[config.mk]
export PLATFORM = ihp-sg13g2
export DESIGN_NAME = seg7_capture_decode_flat
export DESIGN_NICKNAME = d
export VERILOG_FILES = /design/src/rtl/seg7_capture_decode_if.sv /design/src/rtl/seg7_capture_decode.sv /design/src/flat_wrapper.sv
export SDC_FILE = /design/constraint.sdc
export NUM_CORES = 1
export LEC_CHECK = 0
export BUFFER_PORTS_ARGS = -buffer_cell sg13g2_buf_2
export CAP_MARGIN = 20
export CORE_MARGIN = 17
export CORE_UTILIZATION = 56
export CTS_BUF_LIST = sg13g2_buf_8
export CTS_CLUSTER_SIZE = 8
export DETAILED_ROUTE_END_ITERATION = 10
export PLACE_DENSITY = 0.79
export SYNTH_ARGS = -nofsm -noshare
export SYNTH_HDL_FRONTEND = slang
export SYNTH_SLANG_ARGS = --single-unit
[constraint.sdc]
create_clock -name clk -period 2.5 [get_ports clk]
set_input_delay 0 -clock clk [delete_from_list [all_inputs] [get_ports clk]]
set_output_delay 0 -clock clk [all_outputs]
set_load 0.02 [all_outputs]
[src/rtl/seg7_capture_decode_if.sv]
// Bundles the seven active-low segment lines and the decoded result of seg7_capture_decode.
// The display side drives the segments, and the decoder (slave) returns BCD, valid, blank and err.
interface seg7_capture_decode_if;
    logic       s0;
    logic       s1;
    logic       s2;
    logic       s3;
    logic       s4;
    logic       s5;
    logic       s6;
    logic [2:0] BCD;
    logic       valid;
    logic       blank;
    logic       err;

    modport master (
        output s0, s1, s2, s3, s4, s5, s6,
        input  BCD, valid, blank, err
    );

    modport slave (
        input  s0, s1, s2, s3, s4, s5, s6,
        output BCD, valid, blank, err
    );
endinterface

[src/rtl/seg7_capture_decode.sv]
// Recovers the 3-bit digit from smallCALC's active-low 7-segment lines once the
// synchronised pattern has held for STABLE_CYCLES clocks, and flags blank and illegal patterns.
module seg7_capture_decode #(
    parameter int unsigned STABLE_CYCLES = 4,
    parameter int unsigned CW            = 8
) (
    input  logic                  clk,
    input  logic                  rst_n,
    seg7_capture_decode_if.slave  bus
);

    typedef enum logic [1:0] {
        ST_BLANK,
        ST_SETTLE,
        ST_LOCKED,
        ST_BAD
    } state_t;

    typedef enum logic [1:0] {
        K_DIGIT,
        K_BLANK,
        K_ILLEGAL
    } kind_t;

    typedef struct packed {
        kind_t      kind;
        logic [2:0] digit;
    } decode_t;

    localparam logic [CW-1:0] LP_STABLE = CW'(STABLE_CYCLES);
    localparam logic [CW-1:0] LP_LAST   = CW'(STABLE_CYCLES - 1);
    localparam logic [6:0]    LP_OFF    = 7'h7F;

    function automatic decode_t f_decode(input logic [6:0] seg);
        decode_t d;
        d.kind  = K_DIGIT;
        d.digit = 3'd0;
        unique case (seg)
            7'b0001000: d.digit = 3'd0;
            7'b1101101: d.digit = 3'd1;
            7'b0100010: d.digit = 3'd2;
            7'b0100100: d.digit = 3'd3;
            7'b1000101: d.digit = 3'd4;
            7'b0010100: d.digit = 3'd5;
            7'b0010000: d.digit = 3'd6;
            7'b0101101: d.digit = 3'd7;
            7'b1111111: d.kind  = K_BLANK;
            default:    d.kind  = K_ILLEGAL;
        endcase
        return d;
    endfunction

    logic [6:0]    w_seg_in;
    logic [6:0]    r_sync1;
    logic [6:0]    r_seg_s;
    logic [CW-1:0] r_cnt;
    logic          w_chg;
    logic          w_accept;
    decode_t       w_dec;

    state_t        r_state;
    state_t        w_state_nxt;
    logic [2:0]    r_bcd;
    logic [2:0]    w_bcd_nxt;
    logic          r_valid;
    logic          w_valid_nxt;
    logic          r_blank;
    logic          w_blank_nxt;
    logic          r_err;
    logic          w_err_nxt;

    assign w_seg_in = {bus.s6, bus.s5, bus.s4, bus.s3, bus.s2, bus.s1, bus.s0};

    // Two-flop synchroniser; the lines may be asynchronous to clk.
    always_ff @(posedge clk or negedge rst_n) begin
        if (!rst_n) begin
            r_sync1 <= LP_OFF;
            r_seg_s <= LP_OFF;
        end else begin
            r_sync1 <= w_seg_in;
            r_seg_s <= r_sync1;
        end
    end

    // The change is seen on the same edge that seg_s takes its new value, so the
    // count restarts there and acceptance lands STABLE_CYCLES edges later.
    assign w_chg    = (r_sync1 != r_seg_s);
    assign w_accept = !w_chg && (r_cnt == LP_LAST);
    assign w_dec    = f_decode(r_seg_s);

    always_ff @(posedge clk or negedge rst_n) begin
        if (!rst_n) begin
            r_cnt <= '0;
        end else if (w_chg) begin
            r_cnt <= '0;
        end else if (r_cnt != LP_STABLE) begin
            r_cnt <= r_cnt + CW'(1);
        end
    end

    always_ff @(posedge clk or negedge rst_n) begin
        if (!rst_n) begin
            r_state <= ST_BLANK;
            r_bcd   <= 3'd0;
            r_valid <= 1'b0;
            r_blank <= 1'b1;
            r_err   <= 1'b0;
        end else begin
            r_state <= w_state_nxt;
            r_bcd   <= w_bcd_nxt;
            r_valid <= w_valid_nxt;
            r_blank <= w_blank_nxt;
            r_err   <= w_err_nxt;
        end
    end

    // Only SETTLE can accept; the saturated counter keeps it to one acceptance per run.
    always_comb begin
        w_state_nxt = r_state;
        w_bcd_nxt   = r_bcd;
        w_valid_nxt = 1'b0;
        w_blank_nxt = r_blank;
        w_err_nxt   = r_err;
        if (w_chg) begin
            w_state_nxt = ST_SETTLE;
        end else if ((r_state == ST_SETTLE) && w_accept) begin
            unique case (w_dec.kind)
                K_DIGIT: begin
                    w_state_nxt = ST_LOCKED;
                    w_bcd_nxt   = w_dec.digit;
                    w_valid_nxt = 1'b1;
                    w_blank_nxt = 1'b0;
                    w_err_nxt   = 1'b0;
                end
                K_BLANK: begin
                    w_state_nxt = ST_BLANK;
                    w_blank_nxt = 1'b1;
                    w_err_nxt   = 1'b0;
                end
                default: begin
                    w_state_nxt = ST_BAD;
                    w_blank_nxt = 1'b0;
                    w_err_nxt   = 1'b1;
                end
            endcase
        end
    end

    assign bus.BCD   = r_bcd;
    assign bus.valid = r_valid;
    assign bus.blank = r_blank;
    assign bus.err   = r_err;

endmodule

[src/flat_wrapper.sv]
// flat-port wrapper written by rule: the top's interface ports become plain ports
module seg7_capture_decode_flat 
#(
    parameter int unsigned STABLE_CYCLES = 4,
    parameter int unsigned CW            = 8
)
  (clk, rst_n, bus_s0, bus_s1, bus_s2, bus_s3, bus_s4, bus_s5, bus_s6, bus_BCD, bus_valid, bus_blank, bus_err);
  seg7_capture_decode_if bus_i ();
  input  logic clk;
  input  logic rst_n;
  input wire logic [$bits(bus_i.s0)-1:0] bus_s0;
  input wire logic [$bits(bus_i.s1)-1:0] bus_s1;
  input wire logic [$bits(bus_i.s2)-1:0] bus_s2;
  input wire logic [$bits(bus_i.s3)-1:0] bus_s3;
  input wire logic [$bits(bus_i.s4)-1:0] bus_s4;
  input wire logic [$bits(bus_i.s5)-1:0] bus_s5;
  input wire logic [$bits(bus_i.s6)-1:0] bus_s6;
  output wire logic [$bits(bus_i.BCD)-1:0] bus_BCD;
  output wire logic [$bits(bus_i.valid)-1:0] bus_valid;
  output wire logic [$bits(bus_i.blank)-1:0] bus_blank;
  output wire logic [$bits(bus_i.err)-1:0] bus_err;
  assign bus_i.s0 = bus_s0;
  assign bus_i.s1 = bus_s1;
  assign bus_i.s2 = bus_s2;
  assign bus_i.s3 = bus_s3;
  assign bus_i.s4 = bus_s4;
  assign bus_i.s5 = bus_s5;
  assign bus_i.s6 = bus_s6;
  assign bus_BCD = bus_i.BCD;
  assign bus_valid = bus_i.valid;
  assign bus_blank = bus_i.blank;
  assign bus_err = bus_i.err;
  seg7_capture_decode #(.STABLE_CYCLES(STABLE_CYCLES), .CW(CW)) u_core (.clk(clk), .rst_n(rst_n), .bus(bus_i));
endmodule
* Word-level counts from Yosys, hierarchy flattened *
Index checks and enable logic that the tools add are counted.

operators by class
  add/subtract/negate cells = 1
  multiply operators = 0
  div/mod/pow operators = 0
  $lt $le $gt $ge = 0
  equal/unequal tests = 14
  shift-type cells = 0
  multiplexer cells = 12
  bitwise logic cells = 1
  reduce and logical (&&, ||, !) cells = 10

operator list
  operator                                                         count
  7-bit by 6-bit == test with 1-bit output, second input constant  3
  7-bit == test, second input constant                             3
  3-bit case mux with 7 select lines                               1
  8-bit 2-to-1 mux                                                 2
  7-bit by 5-bit == test with 1-bit output, second input constant  2
  8-bit by 1-bit adder with 8-bit output, second input constant    1
  8-bit by 2-bit == test with 1-bit output, second input constant  1
  8-bit by 3-bit != test with 1-bit output, second input constant  1
  2-bit case mux with 2 select lines                               2
  8-bit OR reduction                                               1
  7-bit by 4-bit == test with 1-bit output, second input constant  1
  7-bit != test                                                    1
  1-bit 2-to-1 mux                                                 5
  2-bit by 1-bit == test with 1-bit output, second input constant  2
  2-bit 2-to-1 mux                                                 2
  2-bit nonzero test                                               2
  3-bit AND reduction                                              1
  1-bit logical AND                                                2
  2-bit zero test                                                  1
  2-bit AND reduction                                              1
  2-bit OR reduction                                               1
  1-bit zero test                                                  1
  1-bit NOT                                                        1

word-level totals
  register bits = 30
  latch bits = 0
  bits in writable memories = 0
  bits in read-only memories = 0
  input bits = 9
  output and inout bits = 6
  logic and storage cells = 46
  memories kept = 0

* Longest topological paths before layout *
Gate-level depths: netlist of run 1.

  word-level depth = 7
  mapped depth = 7
  mapped depth without buffers = 6

* Least setup slack after synthesis of run 1 *
Ideal clock, no wire load.

  path type = flip-flop to flip-flop
  start = register u_core.r_seg_s[6]
  end = register u_core.r_bcd[0], in the netlist u_core.bus.BCD[0]
  library setup time = 119 ps
  data arrival time = 1204 ps
  data required time = 2381 ps
  slack = 1177 ps
  stages on the path, launching flop included = 7
  buffers on the path = 0
  cell sequence = dfrbpq_1 > xor2_1 > nor4_1 > nand4_1 > nor4_2 > nand2_2 > mux2_1

between the ends
  cells in the longest elaborated chain, start to end = 5
  elaborated cells on any way between the ends = 19

RTL lines
  item                                                                     line                                                    RTL
  start, declared                                                          seg7_capture_decode.sv:55                               logic [6:0] r_seg_s;
  start signal, assigned                                                   seg7_capture_decode.sv:81                               r_seg_s <= r_sync1;
  7-bit by 4-bit == test with 1-bit output (tied with other cells)         seg7_capture_decode.sv:38                               unique case (seg)
  8-bit OR reduction (no source line) or 1-bit zero test (tied branches)   --
  2-bit case mux with 2 select lines or 1-bit logical AND (tied branches)  seg7_capture_decode.sv:38, seg7_capture_decode.sv:88
  2-bit zero test or 1-bit logical AND (tied branches)                     seg7_capture_decode.sv:127, seg7_capture_decode.sv:126
  3-bit AND reduction (no source line)                                     --
  end signal, assigned                                                     seg7_capture_decode.sv:110                              r_bcd <= w_bcd_nxt;
  end, declared                                                            seg7_capture_decode.sv:63                               logic [2:0] r_bcd;

Parallel ways exist; a longest one is shown, timed or not.
A chain may end at the register's enable or synchronous reset.

* Final worst setup path of run 1 *
Same ends and word-level chain as after synthesis.

==> results of run 1 <==
[cells by family (layout without fill, tap and decap cells)]
| logic type | after synthesis | count (layout) | share of synthesized area [%] |
|---|---|---|---|
| multiplexers | 2 | 2 | 1.49 |
| AND/OR/NAND/NOR | 52 | 52 | 19.7 |
| AO/OA/AOI/OAI | 12 | 12 | 5.28 |
| buffers and inverters | 18 | 55 | 4.39 |
| flip-flops | 30 | 30 | 60.2 |
| XOR/XNOR | 15 | 15 | 8.92 |
[path summary, 6_finish.rpt]
kind	startpoint	to	slack, ns	depth (start not counted)
setup reg to reg	u_core.r_seg_s[6]	u_core.bus.BCD[0]	0.77	6
hold / removal	rst_n	u_core.r_cnt[0]	0.05	1
max in group asynchronous	rst_n	u_core.r_seg_s[2]	2.06	3
setup / recovery	u_core.r_seg_s[6]	u_core.bus.BCD[0]	0.77	6
hold reg to reg	u_core.r_sync1[5]	u_core.r_seg_s[5]	0.21	0
min in group clk	u_core.r_sync1[5]	u_core.r_seg_s[5]	0.21	0
[per-layer routing]
metal   wire [um]  global-route usage [%]  part of all wire, %  vias to the layer above
Metal5          0                       0                    0                        -
Metal4         58                       0                  1.7                        0
Metal3       1400                    8.06                   42                       13
Metal2       1870                    14.1                   56                      414
Metal1          -                       -                    -                      525
[cells in the mapped netlist (2+ instances only)]
library cell	number
a21o_1	2
a21oi_1	2
a221oi_1	2
and2_1	3
and3_1	3
buf_2	2
dfrbpq_1	30
inv_1	15
mux2_1	2
nand2_1	3
nand2b_1	7
nand3_1	5
nand4_1	2
nor2_1	14
nor2b_1	4
nor3_1	3
nor4_1	4
o21ai_1	5
xnor2_1	8
xor2_1	7
[power groups by stage]
stage	Clock, W	Sequential [W]	Combinational [W]
after floorplan	0	0.000661	0.0000191
after global placement	0	0.000663	0.0000313
after detailed placement	0	0.000664	0.0000319
after CTS	0.000403	0.000659	0.0000386
after global routing	0.000420	0.000660	0.0000433
final	0.000396	0.000659	0.0000390
[worst max-delay path, cell delays in order (launching register included)]
cell	delay (ns)
dfrbpq_1	0.23
xor2_1	0.13
nor4_1	0.19
nand4_1	0.36
nor4_2	0.42
nand2_2	0.13
mux2_1	0.15
[state kept, by name, indices dropped and copies added (netlist names)]
name / count
u_core.r_seg_s: 7
u_core.bus.BCD: 3
u_core.bus.blank: 1
u_core.r_sync1: 7
u_core.bus.err: 1
u_core.r_state: 2
u_core.r_cnt: 8
u_core.bus.valid: 1
[area by class of cell]
cell class                      count  area [um2]  area share [%]
Timing Repair Buffer               29         299            10.2
Multi-Input combinational cell     81         864            29.4
Inverter                           15        81.6            2.78
Clock buffer                        9         212            7.23
Clock inverter                      2        10.9           0.371
Sequential cell                    30        1470            50.0
[stage by stage]
stage	cell area, um2	cells	power [W]	hold slack, ns	util, %
after floorplan	2440	129	0.000680	0.0508	-
after global placement	2600	148	0.000694	0.109	65.9
after detailed placement	2600	148	0.000696	0.110	65.9
after CTS	2940	166	0.00110	0.0522	74.4
after global routing	2940	166	0.00112	0.0504	74.4
final	2940	166	0.00109	0.0546	74.4
[what timing repair did]
action,CTS,global route
endpoints found under the hold margin,7,0
setup buffers,0,0
resized for setup,0,0
hold buffers,7,0
==> flow_metrics.py, run 1 <==
metrics = {
    "status": {
        "outcome": "completed",
    },
    "critical_path": {
        "startpoint_type": "flop",
        "worstSetupPathType": "flop to flop",
        "end_kind": "flop",
        "crit_fanout": 8,
        "arrival_ns": 1.78,
        "required_ns": 2.55,
    },
    "timing": {
        "relSlewSlack_pct": 84.9,
        "finalWorstSetupSlack_ns": 0.768,
        "setup_viol": 0,
        "slew_violations": 0,
        "timing.fmax_ghz": 0.577,
        "drv_fanout": 0,
        "post-route-min-period_ns": 1.73,
        "grt_setup_unrepaired": "no",
        "hold_violations": 0,
        "period_share_pct": 69.3,
        "tightest_slew_ns": 0.379,
        "finClkSkew_ns": 0.00194,
        "fin_tns_setup_ns": 0,
    },
    "floorplan": {
        "core.rowCount": 16,
        "die_y_um": 100,
        "dieArea_mm2": 0.0100,
        "initial_core_util_pct": 61.8,
        "num_io_pins": 15,
        "nWellTaps": 0,
        "die_w_um": 100,
        "core-area_mm2": 0.00395,
    },
    "place": {
        "gp_congestion": 0.460,
        "hpwl_um": 2520,
        "dp_worst_setup_slack_ns": 0.816,
        "port_buffers": 14,
    },
    "synth": {
        "synth_ff_type": "dfrbpq_1",
        "yosysTopAreaCell": "dfrbpq_1",
        "syn-cell-area_mm2": 0.00244,
        "avgSynthCellArea_um2": 18.9,
        "yosysWarnings": 1,
        "synth-seq-cells": 30,
        "synth_nets": 138,
        "syn_inst": 129,
        "yosysTopAreaCellShare_pct": 60.2,
        "synth.area.top_cells": "dfrbpq_1, xnor2_1, nor2_1, xor2_1, inv_1",
        "ys_seq_area_share_pct": 60.2,
        "ys_types": 26,
    },
    "cts": {
        "clk_pin_slew_ns": 0.03,
        "insertion_delay_ns": 0.16,
        "cts_buffers": 9,
        "tritoncts": "built",
        "cts.sinks": 30,
        "clockBufferDepth": 2,
        "clock-root-buffer": "buf_8",
        "ctsHtreeMaxLevel": 3,
    },
    "run": {
        "drv_cap": 0,
    },
    "power_and_ir_drop": {
        "p_sw_w": 0.000156,
        "seq_power_share_pct": 60.3,
        "power.leakage_nw": 84.6,
        "p_sw_share_pct": 14.2,
        "p_int_w": 0.000938,
        "p_clk_share_pct": 36.2,
        "vdd_ir_drop_max_uv": 3160,
        "power_frac_comb_pct": 3.6,
        "p_per_area_mw_per_mm2": 372,
    },
    "routing": {
        "ant_nets": 0,
        "drt-vias-per-instance": 5.73,
        "vias": 952,
        "finalWirelength_um": 3330,
        "drc_errors": 0,
        "drtIter0Drc": 71,
        "wl_per_cell_um": 20.0,
        "dr.pass1.iters": 4,
    },
    "grt": {
        "grt_max_degree": 9,
        "grt_pass1_vias": 992,
        "track_usage_pct": 5.35,
        "globalRouteOverflowTotal": 0,
        "grt_pass1_wl_um": 5680,
        "antenna_found_initial": 0,
    },
    "final_layout": {
        "drive_gt1_share_pct": 15.1,
        "areaGrowthSynthToFinish_pct": 20.4,
        "nNetsFinal": 175,
        "n_fill_cell": 165,
        "final_cell_mix": "dfrbpq_1, inv_1, nor2_1, buf_2, buf_8",
        "diodes": 0,
        "final_common_cell": "dfrbpq_1",
    },
    "hold_path": {
        "hold_class": "input pin to async pin",
    },
}
(Power assumes the default switching activity.)
==> run 2, diff against run 1 <==
CORE_UTILIZATION = 53   (was 56)
clock period = 1.5 ns   (was 2.5 ns; I/O delays follow)
==> run 2 against run 1 <==
  * Via count is 2.5% higher
  * Maximum frequency grew 26%
  * Final area rose by 0.80%
  * Global-route usage decreased by 0.25 points
  * Sequential share of layout area down 0.40 points
  * Largest power group unchanged
  * Highest routed layer unchanged
  * Count of clock-buffer cells in the layout is the same
  * Routed wire length up 0.18%
  * Setup slack got worse by 0.64 ns
  * Sequential power grew 67%
  * Non-clock buffer count increased by 3
  * First-iteration DRC count decreased by 28%
  * Utilization is 5.8 points lower
==> flow_metrics.py, run 2 (same netlist as run 1, synthesis figures left out) <==
metrics = {
    "routing": {
        "drc_errors": 0,
        "vias": 976,
        "dr.pass1.iters": 4,
        "finalWirelength_um": 3330,
        "drt-vias-per-instance": 5.78,
        "wl_per_cell_um": 19.7,
        "ant_nets": 0,
        "drtIter0Drc": 51,
    },
    "final_layout": {
        "top_register": "u_core.r_cnt",
        "final_cell_mix": "dfrbpq_1, inv_1, buf_2",
        "utilization_pct": 68.6,
        "final_common_cell": "dfrbpq_1",
        "reg_top3": "u_core.r_cnt: 8 flops, u_core.r_seg_s: 7 flops, u_core.r_sync1: 7 flops",
        "areaGrowthSynthToFinish_pct": 21.3,
        "ff_latch_area_mm2": 0.00147,
        "drive_gt1_share_pct": 15.4,
        "diodes": 0,
        "multi_input_area_um2": 864,
        "largest_reg_flops": 8,
        "n_fill_cell": 200,
        "nNetsFinal": 178,
    },
    "floorplan": {
        "nWellTaps": 0,
        "num_io_pins": 15,
        "core-area_mm2": 0.00432,
        "dieArea_mm2": 0.0104,
        "die_w_um": 102,
        "die_y_um": 102,
        "initial_core_util_pct": 56.5,
        "core.rowCount": 17,
    },
    "critical_path": {
        "worstSetupPathType": "flop to flop",
        "end_kind": "flop",
        "critPathLaunch": "u_core.r_seg_s[1]",
        "startpoint_type": "flop",
        "required_ns": 1.55,
        "rrSetupSlack_ns": 0.13,
        "endpoint": "u_core.bus.BCD[0]",
        "regToRegStartpoint": "u_core.r_seg_s[1]",
        "rr_worst_depth": 6,
        "crit_fanout": 8,
        "reg2reg_to": "u_core.bus.BCD[0]",
        "arrival_ns": 1.42,
    },
    "cts": {
        "tritoncts": "built",
        "clk_pin_slew_ns": 0.02,
        "cts.sinks": 30,
        "insertion_delay_ns": 0.16,
        "clockBufferDepth": 2,
        "ctsHtreeMaxLevel": 3,
        "clock-root-buffer": "buf_8",
        "cts_buffers": 9,
    },
    "timing": {
        "post-route-min-period_ns": 1.37,
        "setup_viol": 0,
        "fin_tns_setup_ns": 0,
        "finClkSkew_ns": 0.00248,
        "tightest_slew_ns": 0.307,
        "hold_violations": 0,
        "finalWorstSetupSlack_ns": 0.128,
        "drv_fanout": 0,
        "slew_violations": 0,
        "relSlewSlack_pct": 87.8,
        "timing.fmax_ghz": 0.729,
        "fin_hold_ws_ns": 0.213,
        "grt_setup_unrepaired": "no",
        "period_share_pct": 91.5,
    },
    "place": {
        "port_buffers": 14,
        "hpwl_um": 2390,
        "dp_worst_setup_slack_ns": 0.0723,
        "gp_congestion": 0.474,
    },
    "grt": {
        "grt_pass1_vias": 969,
        "antenna_found_initial": 0,
        "grt_pass1_wl_um": 5640,
        "globalRouteOverflowTotal": 0,
        "grt_max_degree": 9,
        "track_usage_pct": 5.10,
    },
    "status": {
        "outcome": "completed",
    },
    "power_and_ir_drop": {
        "p_per_area_mw_per_mm2": 616,
        "vdd_ir_drop_max_uv": 9740,
        "power.leakage_nw": 105,
    },
    "hold_path": {
        "hold_path.startpoint": "u_core.r_sync1[2]",
        "hold_class": "flop to flop",
    },
    "run": {
        "drv_cap": 0,
    },
}
-- run 2: cell types whose count changed in the layout (fill, tap and decap cells not counted), sizes merged --
| cell | change |
|---|---|
| buf | +3 |
-- run 2: per-stage QoR --
step / total power, W / area, um2 / std cells
floorplan: 0.00113 / 2440 / 129
finish: 0.00182 / 2960 / 169
CTS: 0.00183 / 2950 / 168
global placement: 0.00116 / 2610 / 150
global route: 0.00188 / 2960 / 169
detailed placement: 0.00116 / 2610 / 150
-- run 2: worst min path at each step --
stage                             end  slack, ns  cells past startpoint
detailed placement  u_core.r_sync1[1]       0.11                      2
finish              u_core.r_seg_s[2]       0.21                      0
global route        u_core.r_seg_s[2]       0.22                      0
floorplan           u_core.r_sync1[0]       0.05                      1
CTS                 u_core.r_seg_s[2]       0.22                      0
global placement    u_core.r_sync1[5]       0.11                      2
-- run 2: timing repair --
item                                   4_1_cts  5_1_grt
hold buffers                                 7        0
setup buffers                                0        1
endpoints found under the hold margin        7        0
setup endpoints to repair                    0        7
gates resized for setup                      0        0
-- run 2: layout make-up --
cell class | count | area share (%)
clock buffer | 9 | 7.17
clock inverter | 2 | 0.368
inverter | 15 | 2.76
timing repair buffer | 32 | 10.9
sequential | 30 | 49.6
multi-input combinational | 81 | 29.2
-- run 2: report_power, final --
group / internal [W] / switching (W) / total [W]
clock network: 0.000442 / 0.000216 / 0.000659
registers: 0.00109 / 0.0000119 / 0.00110
logic: 0.0000354 / 0.0000311 / 0.0000665
-- run 2: critical path, stage by stage (launching register included) --
cell	delay, ns
dfrbpq_1	0.26
nand2_1	0.14
nor4_1	0.30
nor2_1	0.11
o21ai_1	0.19
nand2_2	0.11
mux2_1	0.14
-- run 2: metal layers --
metal	vias to the layer above	global-route usage, %	routed length (um)
Metal5	-	0	0
Metal3	17	7.09	1350
Metal1	530	-	-
Metal2	429	14.4	1920
Metal4	0	0	62
